File: src/rtl/dot_accum_pkg.sv
// Shared definitions for the dot_accum block.
//   state_e : block FSM states (idle, accumulating, result held)
//   OpW     : operand width of x and y
//   ProdW   : width of one x*y product
//   CntW    : width of the term counter
package dot_accum_pkg;

  typedef enum logic [1:0] {
    StIdle  = 2'd0,
    StAccum = 2'd1,
    StDone  = 2'd2
  } state_e;

  localparam int unsigned OpW   = 4;
  localparam int unsigned ProdW = 8;
  localparam int unsigned CntW  = 4;

endpackage

File: src/rtl/dot_accum_if.sv
// Operand/result handshake bundle for dot_accum.
//   in_valid/in_ready/x/y/in_last : operand pair stream into the block
//   out_valid/out_ready           : result handshake
//   acc_out/term_count            : saturated sum and number of accepted terms
//   sat_flag/forced_last          : saturation seen; block closed by the term limit
// master drives operands and out_ready; slave is the accumulator.
interface dot_accum_if
  import dot_accum_pkg::*;
#(
  parameter int unsigned ACC_W = 10
) ();

  logic             in_valid;
  logic             in_ready;
  logic [OpW-1:0]   x;
  logic [OpW-1:0]   y;
  logic             in_last;
  logic             out_valid;
  logic             out_ready;
  logic [ACC_W-1:0] acc_out;
  logic [CntW-1:0]  term_count;
  logic             sat_flag;
  logic             forced_last;

  modport master (
    output in_valid, x, y, in_last, out_ready,
    input  in_ready, out_valid, acc_out, term_count, sat_flag, forced_last
  );

  modport slave (
    input  in_valid, x, y, in_last, out_ready,
    output in_ready, out_valid, acc_out, term_count, sat_flag, forced_last
  );

endinterface

File: src/rtl/dot_accum_mult_impl.sv
// Unsigned 4x4 multiplier producing a full-width 8-bit product.
//   a, b    : unsigned operands
//   product : a*b, 0..225
module mult_impl
  import dot_accum_pkg::*;
(
  input  logic [OpW-1:0]   a,
  input  logic [OpW-1:0]   b,
  output logic [ProdW-1:0] product
);

  assign product = ProdW'(a) * ProdW'(b);

endmodule

File: src/rtl/dot_accum.sv
// Saturating dot-product accumulator. Accepts a block of (x, y) pairs, sums x*y with
// clipping at 2^ACC_W-1, and presents the result until the consumer takes it. A block
// closes on in_last or when MAX_TERMS terms have been accepted.
//   clk, rst : clock, synchronous active-high reset
//   bus      : slave side of dot_accum_if (operand stream in, result out)
module dot_accum
  import dot_accum_pkg::*;
#(
  parameter int unsigned ACC_W     = 10,
  parameter int unsigned MAX_TERMS = 8
) (
  input logic        clk,
  input logic        rst,
  dot_accum_if.slave bus
);

  localparam logic [ACC_W-1:0] AccMax   = {ACC_W{1'b1}};
  localparam logic [CntW-1:0]  MaxTerms = CntW'(MAX_TERMS);

  state_e           state_q, state_d;
  logic [ACC_W-1:0] acc_q, acc_d;
  logic [CntW-1:0]  cnt_q, cnt_d;
  logic             sat_q, sat_d;
  logic             forced_q, forced_d;

  logic [ProdW-1:0] product;
  logic [ACC_W:0]   sum;
  logic             in_xfer;
  logic             out_xfer;

  mult_impl u_mult (
    .a       (bus.x),
    .b       (bus.y),
    .product (product)
  );

  // One spare bit so an overflow is visible before clipping.
  assign sum = {1'b0, acc_q} + (ACC_W+1)'(product);

  assign bus.in_ready    = (state_q != StDone);
  assign bus.out_valid   = (state_q == StDone);
  assign bus.acc_out     = acc_q;
  assign bus.term_count  = cnt_q;
  assign bus.sat_flag    = sat_q;
  assign bus.forced_last = forced_q;

  assign in_xfer  = bus.in_valid && bus.in_ready;
  assign out_xfer = bus.out_valid && bus.out_ready;

  always_comb begin
    state_d  = state_q;
    acc_d    = acc_q;
    cnt_d    = cnt_q;
    sat_d    = sat_q;
    forced_d = forced_q;

    unique case (state_q)
      StIdle, StAccum: begin
        if (in_xfer) begin
          if (state_q == StIdle) begin
            // First term of a block starts a fresh accumulation.
            acc_d    = ACC_W'(product);
            cnt_d    = 4'd1;
            sat_d    = 1'b0;
            forced_d = 1'b0;
          end else begin
            if (sum > {1'b0, AccMax}) begin
              acc_d = AccMax;
              sat_d = 1'b1;
            end else begin
              acc_d = sum[ACC_W-1:0];
            end
            cnt_d = cnt_q + 4'd1;
          end

          if (bus.in_last) begin
            state_d = StDone;
          end else if (cnt_d == MaxTerms) begin
            state_d  = StDone;
            forced_d = 1'b1;
          end else begin
            state_d = StAccum;
          end
        end
      end
      StDone: begin
        if (out_xfer) begin
          state_d = StIdle;
        end
      end
      default: state_d = StIdle;
    endcase
  end

  always_ff @(posedge clk) begin
    if (rst) begin
      state_q  <= StIdle;
      acc_q    <= '0;
      cnt_q    <= '0;
      sat_q    <= 1'b0;
      forced_q <= 1'b0;
    end else begin
      state_q  <= state_d;
      acc_q    <= acc_d;
      cnt_q    <= cnt_d;
      sat_q    <= sat_d;
      forced_q <= forced_d;
    end
  end

endmodule

File: src/flat_wrapper.sv
// flat-port wrapper written by rule: the top's interface ports become plain ports
module dot_accum_flat import dot_accum_pkg::*;
#(
  parameter int unsigned ACC_W     = 10,
  parameter int unsigned MAX_TERMS = 8
)
  (clk, rst, bus_in_valid, bus_x, bus_y, bus_in_last, bus_out_ready, bus_in_ready, bus_out_valid, bus_acc_out, bus_term_count, bus_sat_flag, bus_forced_last);
  dot_accum_if #(.ACC_W(ACC_W)) bus_i ();
  input logic clk;
  input logic rst;
  input wire logic [$bits(bus_i.in_valid)-1:0] bus_in_valid;
  input wire logic [$bits(bus_i.x)-1:0] bus_x;
  input wire logic [$bits(bus_i.y)-1:0] bus_y;
  input wire logic [$bits(bus_i.in_last)-1:0] bus_in_last;
  input wire logic [$bits(bus_i.out_ready)-1:0] bus_out_ready;
  output wire logic [$bits(bus_i.in_ready)-1:0] bus_in_ready;
  output wire logic [$bits(bus_i.out_valid)-1:0] bus_out_valid;
  output wire logic [$bits(bus_i.acc_out)-1:0] bus_acc_out;
  output wire logic [$bits(bus_i.term_count)-1:0] bus_term_count;
  output wire logic [$bits(bus_i.sat_flag)-1:0] bus_sat_flag;
  output wire logic [$bits(bus_i.forced_last)-1:0] bus_forced_last;
  assign bus_i.in_valid = bus_in_valid;
  assign bus_i.x = bus_x;
  assign bus_i.y = bus_y;
  assign bus_i.in_last = bus_in_last;
  assign bus_i.out_ready = bus_out_ready;
  assign bus_in_ready = bus_i.in_ready;
  assign bus_out_valid = bus_i.out_valid;
  assign bus_acc_out = bus_i.acc_out;
  assign bus_term_count = bus_i.term_count;
  assign bus_sat_flag = bus_i.sat_flag;
  assign bus_forced_last = bus_i.forced_last;
  dot_accum #(.ACC_W(ACC_W), .MAX_TERMS(MAX_TERMS)) u_core (.clk(clk), .rst(rst), .bus(bus_i));
endmodule
File: config.mk
export PLATFORM = ihp-sg13g2
export DESIGN_NAME = dot_accum_flat
export DESIGN_NICKNAME = d
export VERILOG_FILES = /design/src/rtl/dot_accum_pkg.sv /design/src/rtl/dot_accum_if.sv /design/src/rtl/dot_accum_mult_impl.sv /design/src/rtl/dot_accum.sv /design/src/flat_wrapper.sv
export SDC_FILE = /design/constraint.sdc
export NUM_CORES = 1
export LEC_CHECK = 0
export BUFFER_PORTS_ARGS = -buffer_cell sg13g2_buf_1
export CORE_UTILIZATION = 55
export CTS_CLUSTER_DIAMETER = 200
export DETAILED_ROUTE_END_ITERATION = 12
export GPL_ROUTABILITY_DRIVEN = 0
export PLACE_DENSITY = 0.82
export SYNTH_ARGS = -nofsm -noshare
export SYNTH_HDL_FRONTEND = slang
export SYNTH_SLANG_ARGS = --single-unit
File: constraint.sdc
create_clock -name clk -period 2.4 [get_ports clk]
set_input_delay 0.12 -clock clk [delete_from_list [all_inputs] [get_ports clk]]
set_output_delay 0.12 -clock clk [all_outputs]
set_load 0.1 [all_outputs]
==> run metrics, run 1 <==
Hold Path Sink=u_core.bus.forced_last$_SDFFE_PP0P_; aggregate global routing overflow=0; setup-violating endpoint count in the final report=0; maximum number of pins on one net before global-route repair=9; Die Footprint=14290 um2; Register-to-Register Setup Slack=0.24 ns; Total Wirelength=8.150 mm; Avg Cell Area, Syn=12.24 um2; Boundary Pins=31; worst-path maximum fanout=6; critical path required time=2.48 ns; Most Frequent Cell on Critical Path=sg13g2_buf_1; relative slew slack=82.82%; critical path depth in cells=14; Flop pwr share=47.7%; CP cell instances=buf_1 -> buf_1 -> o21ai_1 -> a22oi_1 -> a221oi_1 -> nor4_2 -> o21ai_1 -> buf_1 -> a21oi_1 -> xnor2_1 -> a221oi_1 -> nor4_2 -> nand4_1 -> and4_1; portion of the post-synthesis area used by sequential elements=22.44%; worst setup path category=primary input to flop; net switching fraction of the power=32.90%; count of distinct cell types in the synthesized netlist=33; final critical-path required period=2.224 ns; Power per Cell Area=207.1 nW/um2; Nets=412; first-pass detailed-route iteration total=4; fraction of power consumed by the clock network=16.3%; kind of start point of the critical path=primary input; Worst R2R Path Depth=12; Max Clk Rate=449.7 MHz; antenna violations before repair=0; total core area=6668 um2; critical path arrival=2.30 ns; final number of hold-violating endpoints=0; Slowest-stage cell, CP=sg13g2_nor4_2; Worst Tran Pin Value=0.4307 ns; origin of the worst min-delay path=rst; TritonCTS clock tree=built; worst vdd rail ir drop=1.630 mV; instance area after placement=4355 um2; max-fanout violation count=0; internal power=0.6235 mW; Post-DRT Antenna Nets=0; Metal2 Wirelength=4.434 mm; outcome=complete, no violations; CTS Buffer Depth=2; share of the clock period used by the worst path=92.65%; kind of end point of the critical path=flop; number of instances on the worst hold path=2; global-route wire length before repair=13.95 mm; core utilization of the finished layout=67.32%; fraction of layout cells with a size suffix above 1=4.010%; instance count of the mapped netlist=321; row cnt=21; most common library cell in the layout ignoring fill and taps=sg13g2_buf_1; amount of wire on Metal3 after detailed routing=3.417 mm; area growth from synthesis to layout=14.22%; count of buffering cells on the critical path with inverters included=3; clock skew=0.001515 ns; Die X=119.5 um; origin of the critical flop-to-flop path=u_core.bus.acc_out[0]$_SDFFE_PP0P_; Metal4 routed wirelength=297 um; delay contributed by the slowest stage of the critical path=0.27 ns; cells taking the most area after synthesis=sg13g2_dfrbpq_1 (22%), sg13g2_o21ai_1 (8.3%), sg13g2_nand2_1 (6.1%); clock-pin slew reported for the worst setup and hold paths after clock tree synthesis=0.04 ns; register bit count reported by yosys=18; logic gate share of total power=36.0%; leakage component of the power=142.6 nW; FF-to-FF End=u_core.bus.acc_out[1]$_SDFFE_PP0P_; fraction of post-synthesis cell area in the top cell type by area=22.44%; total of warnings raised by yosys=1; delay-heaviest family, CP=compound AO/OA/AOI/OAI gates; Detailed Route Iter0 Violations=134; cell accounting for the most synthesized area=sg13g2_dfrbpq_1; vertical extent of the die=119.5 um; path class of the lowest-slack min-delay path=primary input to flop; initial core utilization=58.94%; via count of the first global-routing pass=2399; CTS root buf=sg13g2_buf_4; Antenna diodes=0; number of buffers added on ports=30; number of buffers inserted during clock tree synthesis=5; detailed-route wire length per cell=20.43 um; number of fill cells=408; number of tap instances=0; GRT Overall Usage=8.217%; total number of vias=2501; dpl hpwl=6.526 mm; Max Cap Violations=0; H-Tree Level Count=2; clock latency on the worst-skew pair=0.19 ns; detailed-route DRC error count=0; count of pins over their slew limit=0; Avg Vias per Cell=6.268; post-synth design cell area=3930 um2; most frequent cells in the layout=sg13g2_buf_1 (66), sg13g2_o21ai_1 (36), sg13g2_nand2_1 (33); post-layout instance area=4489 um2; total clock sinks=18; switching component of the power=0.3058 mW
[sequential cells by signal, indices dropped and copies added, names as in the netlist]
signal	count
u_core.bus.acc_out	10
u_core.bus.term_count	4
u_core.bus.sat_flag	1
u_core.bus.forced_last	1
u_core.state_q	2
[Yosys cell counts (all sizes together)]
cell,instances
o21ai,36
nand2,33
nor2,23
a21oi,18
buf,18
dfrbpq,18
inv,18
and2,16
nand3,16
a221oi,15
nand4,12
nor3,12
nand3b,11
a21o,10
a22oi,10
nand2b,9
xnor2,9
xor2,8
mux2,7
and3,5
nor2b,4
nor4,3
or2,3
or3,3
and4,2
or4,1
tiehi,1
[timing repair]
action	CTS	global route
endpoints found under the setup margin	0	6
setup buffers	0	4
hold endpoints to repair	0	0
hold buffers	0	0
gates resized for setup	0	5
[through the flow]
step                hold WS (ns)  setup TNS, ns  setup WS [ns]  total power, mW  std cells
floorplan                 0.1727              0         0.1405           0.7032        338
global placement          0.2765              0         0.1000           0.7628        388
detailed placement        0.2848              0       0.005895           0.7718        388
CTS                       0.1319              0         0.2061           0.9262        395
global route              0.1333      -0.009601      -0.009601           0.9864        399
finish                    0.1351              0         0.1763           0.9295        399
[layer usage]
| layer | vias to the layer above | part of all wire (%) | track usage [%] |
|---|---|---|---|
| Metal2 | 1130 | 54 | 22.10 |
| Metal5 | - | 0 | 0 |
| Metal3 | 64 | 42 | 12.00 |
| Metal4 | 0 | 3.6 | 0 |
| Metal1 | 1307 | - | - |
[power groups by stage]
| stage | combinational [mW] | sequential (mW) | clock (mW) |
|---|---|---|---|
| floorplan | 0.208 | 0.495 | 0 |
| global placement | 0.315 | 0.447 | 0 |
| detailed placement | 0.324 | 0.448 | 0 |
| CTS | 0.326 | 0.443 | 0.157 |
| global route | 0.369 | 0.445 | 0.172 |
| finish | 0.335 | 0.443 | 0.152 |
[cell families (layout without fill, tap and decap cells)]
logic type,count (synthesis),in the layout,synth area share (%)
compound gates,89,89,24.18
simple gates,153,153,36.15
buf+inv,36,97,7.526
xor+xnor,17,17,6.279
mux,7,7,3.232
flops,18,18,22.44
other cells,1,18,0.1847
[how the worst max path moves through the flow]
| stage | startpoint | slack, ns | to |
|---|---|---|---|
| after floorplan | u_core.bus.acc_out[0]$_SDFFE_PP0P_ | 0.14 | u_core.bus.acc_out[8]$_SDFFE_PP0P_ |
| after global placement | bus_x[0] | 0.10 | u_core.bus.acc_out[3]$_SDFFE_PP0P_ |
| after detailed placement | bus_x[0] | 0.006 | u_core.bus.acc_out[3]$_SDFFE_PP0P_ |
| after CTS | bus_x[0] | 0.21 | u_core.bus.acc_out[3]$_SDFFE_PP0P_ |
| after global routing | bus_x[0] | -0.01 | u_core.bus.acc_out[3]$_SDFFE_PP0P_ |
| final | bus_x[0] | 0.18 | u_core.bus.acc_out[1]$_SDFFE_PP0P_ |
[cell type report]
type	count	area [um2]	area share, %
inverter	18	97.98	2.183
clock buffer	5	72.58	1.617
sequential	18	881.8	19.64
clock inverter	2	10.89	0.2425
tie	18	130.6	2.910
multi-input combinational	266	2756	61.40
timing repair buffer	72	538.9	12.00
No activity file was read; power rests on OpenSTA's default activity.
==> inputs of run 2 (changes only) <==
==> constraint.sdc (replaced) <==
create_clock -name clk -period 2.9 [get_ports clk]
set_input_delay 0.145 -clock clk [delete_from_list [all_inputs] [get_ports clk]]
set_output_delay 0.145 -clock clk [all_outputs]
set_load 0.1 [all_outputs]
==> run 2 against run 1 <==
Effect of this change: clock-buffer cell count did not move; flip-flop and latch count did not move; clock power shrank 18%; register-to-register slack improved by 0.32 ns; sequential power is 17% lower; wire length is 4.6% lower; non-clock buffer count fell by 20; global-route usage decreased by 0.53 points; largest power group unchanged.
==> run metrics, run 2 (synthesis gave the netlist of run 1 again) <==
Power per Cell Area=173.7 nW/um2 (-16%); number of fill cells=384 (-5.9%); Worst R2R Path Depth=12 (unchanged); fraction of layout cells with a size suffix above 1=2.375% (-1.6 points); Most Frequent Cell on Critical Path=sg13g2_buf_1; worst vdd rail ir drop=1.505 mV (-7.7%); detailed-route wire length per cell=20.51 um (+0.41%); origin of the critical flop-to-flop path=u_core.bus.acc_out[0]$_SDFFE_PP0P_; Die Footprint=14290 um2 (unchanged); share of the clock period used by the worst path=87.72%; number of buffers added on ports=30 (unchanged); Antenna diodes=0 (unchanged); Post-DRT Antenna Nets=0 (unchanged); clock latency on the worst-skew pair=0.18 ns (about the same); number of instances on the worst hold path=3 (+1); number of buffers inserted for hold repair after clock tree synthesis=0 (unchanged); dpl hpwl=6.277 mm (-3.8%); kind of start point of the critical path=primary input; RSZ-0062 raised after global routing=no; Register-to-Register Setup Slack=0.56 ns (+0.32 ns); max-fanout violation count=0 (unchanged); Boundary Pins=31 (unchanged); final number of hold-violating endpoints=0 (unchanged); total area of multi-input combinational cells=2745 um2 (-0.40%); outcome=complete, no violations; path class of the lowest-slack min-delay path=primary input to flop; Max Clk Rate=393.1 MHz; aggregate global routing overflow=0 (unchanged); PostCTS Resize Cnt=0 (unchanged); critical path arrival=2.59 ns (+0.29 ns); relative slew slack=83.20% (+0.38 points); total number of vias=2372 (-5.2%); global routing usage on Metal3=11.29% (-0.71 points); origin of the worst min-delay path=bus_out_ready; busiest layer in global routing=Metal2; Detailed Route Iter0 Violations=111 (-17%); clock skew=0.002310 ns (+0.0007952 ns); critical path required time=2.95 ns (+0.47 ns); setup-violating endpoint count in the final report=0 (unchanged); TritonCTS clock tree=built; H-Tree Level Count=2 (unchanged); CP cell instances=buf_1 -> buf_1 -> buf_1 -> nand3b_1 -> a21oi_1 -> nor4_1 -> o21ai_1 -> a21o_1 -> a21oi_1 -> or4_1 -> nand3_1 -> a221oi_1 -> nor4_2 -> and2_1 -> a221oi_1; FF-to-FF End=u_core.bus.acc_out[1]$_SDFFE_PP0P_; Hold Path Sink=u_core.state_q[1]$_SDFFE_PP0P_; Slowest-stage cell, CP=sg13g2_nor4_1; Post-CTS Setup Bufs=0 (unchanged); Die X=119.5 um (unchanged); pre-CTS WS=0.1864 ns (+0.1805 ns); CTS root buf=sg13g2_buf_4; number of buffers inserted during clock tree synthesis=5 (unchanged); detailed-route DRC error count=0 (unchanged); Setup WS post-layout=0.3562 ns (+0.1799 ns); GR Layer Usage Metal2=20.57% (-1.5 points); leakage component of the power=157.9 nW (+11%); Metal4 track demand over resource in global routing=0% (unchanged); number of tap instances=0 (unchanged); Avg Vias per Cell=6.259 (-0.15%); kind of end point of the critical path=flop; total core area=6668 um2 (unchanged); first-pass detailed-route iteration total=4 (unchanged); Nets=392 (-4.9%); delay-heaviest family, CP=simple AND/OR/NAND/NOR gates; total clock sinks=18 (unchanged); most common library cell in the layout ignoring fill and taps=sg13g2_buf_1; number of flip-flops under the largest register name=10 (unchanged); Worst Tran Pin Value=0.4213 ns (-0.009419 ns); worst setup path category=primary input to flop; Max Cap Violations=0 (unchanged); count of pins over their slew limit=0 (unchanged); row cnt=21 (unchanged); area growth from synthesis to layout=9.834%; via count of the first global-routing pass=2310 (-3.7%); Total Wirelength=7.773 mm (-4.6%); global-route wire length before repair=13.18 mm (-5.6%); worst-path maximum fanout=8 (+2); final critical-path required period=2.544 ns; clock-pin slew reported for the worst setup and hold paths after clock tree synthesis=0.04 ns (about the same); count of buffering cells on the critical path with inverters included=3 (unchanged); most frequent cells in the layout=sg13g2_buf_1 (52), sg13g2_o21ai_1 (36), sg13g2_nand2_1 (33); maximum number of pins on one net before global-route repair=9 (unchanged); sequential cell area=881.8 um2 (unchanged); antenna violations before repair=0 (unchanged); GRT Overall Usage=7.682% (-0.53 points); setup_tns=0 ns (unchanged); CTS Buffer Depth=2 (unchanged); initial core utilization=58.94% (unchanged); delay contributed by the slowest stage of the critical path=0.35 ns (+0.08 ns); vertical extent of the die=119.5 um (unchanged)
## run 2: cell types whose count changed in the layout (fill, tap and decap cells not counted)
| cell | delta |
|---|---|
| sg13g2_buf_2 | -5 |
| sg13g2_buf_4 | -1 |
| sg13g2_nor4_1 | +1 |
| sg13g2_buf_1 | -14 |
| sg13g2_nor4_2 | -1 |
## run 2: where the power goes
| part | total, mW | internal, mW | switching [mW] |
|---|---|---|---|
| registers | 0.367 | 0.354 | 0.0129 |
| clock network | 0.124 | 0.0654 | 0.0585 |
| logic | 0.259 | 0.0866 | 0.173 |
| total | 0.750 | 0.506 | 0.244 |
## run 2: worst max-delay path by stage
stage | startpoint | endpoint | cells after the start
after floorplan | u_core.bus.acc_out[0]$_SDFFE_PP0P_ | u_core.bus.acc_out[8]$_SDFFE_PP0P_ | 12
after global placement | bus_x[0] | u_core.bus.acc_out[1]$_SDFFE_PP0P_ | 14
after detailed placement | bus_x[0] | u_core.bus.acc_out[1]$_SDFFE_PP0P_ | 14
after CTS | bus_x[0] | u_core.bus.acc_out[1]$_SDFFE_PP0P_ | 14
after global routing | bus_x[0] | u_core.bus.acc_out[1]$_SDFFE_PP0P_ | 14
final | bus_x[0] | u_core.bus.acc_out[2]$_SDFFE_PP0P_ | 15
## run 2: tightest hold or removal path: cells and delay by family
kind	cells	cell delay, ns
simple gates	1	0.08
compound gates	1	0.05
buf+inv	1	0.05
## run 2: routing by layer
metal   vias to the layer above  routed length [um]
Metal5                        -                   0
Metal3                       59                3235
Metal4                        0                 239
Metal2                     1047                4298
Metal1                     1266                   -
## run 2: final cells by class
class | instances | share of cell area (%)
Multi-Input combinational cell | 266 | 63.60
Clock buffer | 5 | 1.681
Clock inverter | 2 | 0.2522
Sequential cell | 18 | 20.43
Tie cell | 18 | 3.026
Inverter | 18 | 2.270
Timing Repair Buffer | 52 | 8.743
## run 2: per-stage QoR
| stage | hold slack [ns] | utilization, % | power, mW | cells | cell area (um2) |
|---|---|---|---|---|---|
| global placement | 0.2768 | 63.48 | 0.6219 | 372 | 4233 |
| global route | 0.1716 | 64.73 | 0.7925 | 379 | 4316 |
| finish | 0.1730 | 64.73 | 0.7500 | 379 | 4316 |
| CTS | 0.1699 | 64.73 | 0.7514 | 379 | 4316 |
| detailed placement | 0.2822 | 63.48 | 0.6275 | 372 | 4233 |
| floorplan | 0.1977 | - | 0.5820 | 338 | 4053 |
==> inputs of run 3 (changes only) <==
--- a/config.mk
+++ b/config.mk
@@ -5,12 +5,12 @@
 export SDC_FILE = /design/constraint.sdc
 export NUM_CORES = 1
 export LEC_CHECK = 0
-export BUFFER_PORTS_ARGS = -buffer_cell sg13g2_buf_1
 export CORE_UTILIZATION = 55
 export CTS_CLUSTER_DIAMETER = 200
 export DETAILED_ROUTE_END_ITERATION = 12
+export DONT_BUFFER_PORTS = 1
 export GPL_ROUTABILITY_DRIVEN = 0
-export PLACE_DENSITY = 0.82
+export PLACE_DENSITY = 0.77
 export SYNTH_ARGS = -nofsm -noshare
 export SYNTH_HDL_FRONTEND = slang
 export SYNTH_SLANG_ARGS = --single-unit
==> constraint.sdc (replaced) <==
create_clock -name clk -period 2.56 [get_ports clk]
set_input_delay 0.128 -clock clk [delete_from_list [all_inputs] [get_ports clk]]
set_output_delay 0.128 -clock clk [all_outputs]
set_load 0.1 [all_outputs]
==> run 3 against run 2 <==
Effect of this change: global-route usage grew 0.11 points; total power grew 11%; non-clock buffer count shrank 37; largest power group unchanged.
==> run metrics, run 3 (synthesis gave the netlist of run 1 again) <==
outcome=complete, no violations; critical path arrival=2.31 ns (-0.28 ns); Die Footprint=14290 um2 (unchanged); dpl hpwl=6.192 mm (-1.3%); via count of the first global-routing pass=2104 (-8.9%); most frequent cells in the layout=sg13g2_o21ai_1 (36), sg13g2_nand2_1 (33), sg13g2_nor2_1 (23); Worst Tran Pin Value=0.5961 ns (+0.1749 ns); final critical-path required period=2.270 ns; TritonCTS clock tree=built; Boundary Pins=31 (unchanged); detailed-route wire length per cell=23.10 um (+13%); setup-violating endpoint count in the final report=0 (unchanged); number of cells after detailed placement=333 (-10%); Total Wirelength=7.901 mm (+1.6%); clock-pin slew reported for the worst setup and hold paths after clock tree synthesis=0.04 ns (about the same); Flop pwr share=51.8% (+2.9 points); relative slew slack=76.22% (-7.0 points); Slowest-stage cell, CP=sg13g2_nand4_1; clock skew=0.004282 ns (+0.001972 ns); vertical extent of the die=119.5 um (unchanged); first-pass detailed-route iteration total=4 (unchanged); total clock sinks=18 (unchanged); leakage component of the power=173.5 nW (+9.9%); final number of hold-violating endpoints=0 (unchanged); initial core utilization=58.94% (unchanged); total number of vias=2337 (-1.5%); Die X=119.5 um (unchanged); kind of end point of the critical path=flop; net switching fraction of the power=31.70% (-0.82 points); worst-path maximum fanout=6 (-2); worst vdd rail ir drop=1.479 mV (-1.7%); worst setup path category=flop to flop; Max Clk Rate=440.5 MHz; clock latency on the worst-skew pair=0.19 ns (about the same); delay contributed by the slowest stage of the critical path=0.29 ns (-0.06 ns); Post-DRT Antenna Nets=0 (unchanged); CP cell instances=and2_1 -> a22oi_1 -> a21oi_1 -> o21ai_1 -> a21o_1 -> a21oi_1 -> or4_1 -> nand4_1 -> nand4_1 -> o21ai_1 -> nand3_1 -> a221oi_1; antenna violations before repair=0 (unchanged); Detailed Route Iter0 Violations=144 (+30%); Max Cap Violations=0 (unchanged); Power per Cell Area=203.7 nW/um2 (+17%); path class of the lowest-slack min-delay path=primary input to flop; H-Tree Level Count=2 (unchanged); max-fanout violation count=0 (unchanged); share of the clock period used by the worst path=88.68%; count of pins over their slew limit=0 (unchanged); detailed-route DRC error count=0 (unchanged); CTS Buffer Depth=2 (unchanged); row cnt=21 (unchanged); setup_tns=0 ns (unchanged); Avg Vias per Cell=6.833 (+9.2%); post-route non-filler standard cell count=342 (-9.8%); critical path required time=2.60 ns (-0.35 ns); Nets=355 (-9.4%); CTS root buf=sg13g2_buf_4; RSZ-0062 raised after global routing=no; Antenna diodes=0 (unchanged); switching component of the power=0.2631 mW (+7.9%); fraction of power consumed by the clock network=17.4% (+0.9 points); number of tap instances=0 (unchanged); area growth from synthesis to layout=3.647%; maximum number of pins on one net before global-route repair=23 (+14); logic gate share of total power=30.8% (-3.7 points); internal power=0.5667 mW (+12%); GRT Overall Usage=7.791% (+0.11 points); kind of start point of the critical path=flop; number of flip-flops under the largest register name=10 (unchanged); aggregate global routing overflow=0 (unchanged); global-route wire length before repair=12.95 mm (-1.8%); most common library cell in the layout ignoring fill and taps=sg13g2_o21ai_1; number of buffers added on ports=0 (-100%); number of buffers inserted during clock tree synthesis=5 (unchanged); PostCTS Resize Cnt=0 (unchanged); fraction of layout cells with a size suffix above 1=2.924% (+0.55 points); total core area=6668 um2 (unchanged)
run 3: per-layer routing:
| metal | GRT usage (%) | routed length (um) | up-vias |
|---|---|---|---|
| Metal5 | 0 | 0 | - |
| Metal4 | 0.06658 | 334 | 0 |
| Metal1 | - | - | 1191 |
| Metal2 | 20.74 | 4268 | 1065 |
| Metal3 | 11.49 | 3298 | 81 |
run 3: worst paths after layout:
path	startpoint	endpoint	slack [ns]	cells after the start
max reg2reg	u_core.bus.acc_out[1]$_SDFFE_PP0P_	u_core.bus.acc_out[8]$_SDFFE_PP0P_	0.29	12
max	u_core.bus.acc_out[1]$_SDFFE_PP0P_	u_core.bus.acc_out[8]$_SDFFE_PP0P_	0.29	12
min reg2reg	u_core.state_q[1]$_SDFFE_PP0P_	u_core.state_q[1]$_SDFFE_PP0P_	0.41	2
min	bus_in_valid	u_core.state_q[0]$_SDFFE_PP0P_	0.08	2
run 3: worst max-delay path, delay by kind of cell (launching register included):
kind               cells  cell delay (ns)
and+or+nand+nor        5             0.88
DFF                    1             0.23
AOI/OAI and AO/OA      7             1.03
run 3: what timing repair did:
| item | 4_1_cts | 5_1_grt |
|---|---|---|
| hold buffers | 1 | 0 |
| setup buffers | 0 | 1 |
| setup endpoints to repair | 0 | 4 |
| hold endpoints to repair | 2 | 0 |
run 3: layout make-up:
type | instances | area (um2)
Multi-Input combinational cell | 266 | 2745
Fill cell | 386 | 2595
Clock inverter | 2 | 10.89
Inverter | 18 | 97.98
Tie cell | 18 | 130.6
Timing Repair Buffer | 15 | 134.3
Clock buffer | 5 | 72.58
Sequential cell | 18 | 881.8
run 3: through the flow:
stage	power [mW]	utilization (%)	setup WS, ns	hold WS (ns)	cell area [um2]
2_1_floorplan	0.6593	-	0.3005	0.1807	4053
3_3_place_gp	0.6802	59.24	0.2423	0.1888	3950
3_5_place_dp	0.6859	59.24	0.1485	0.1909	3950
4_1_cts	0.8305	60.73	0.2187	0.07188	4050
5_1_grt	0.8755	61.09	0.07489	0.07934	4073
6_report	0.8299	61.09	0.2899	0.07936	4073
run 3: power by group through the flow:
stage | Combinational, mW | Sequential, mW | Clock (mW)
floorplan | 0.195 | 0.464 | 0
global placement | 0.246 | 0.435 | 0
detailed placement | 0.251 | 0.435 | 0
CTS | 0.253 | 0.430 | 0.147
global route | 0.282 | 0.432 | 0.161
finish | 0.256 | 0.430 | 0.144
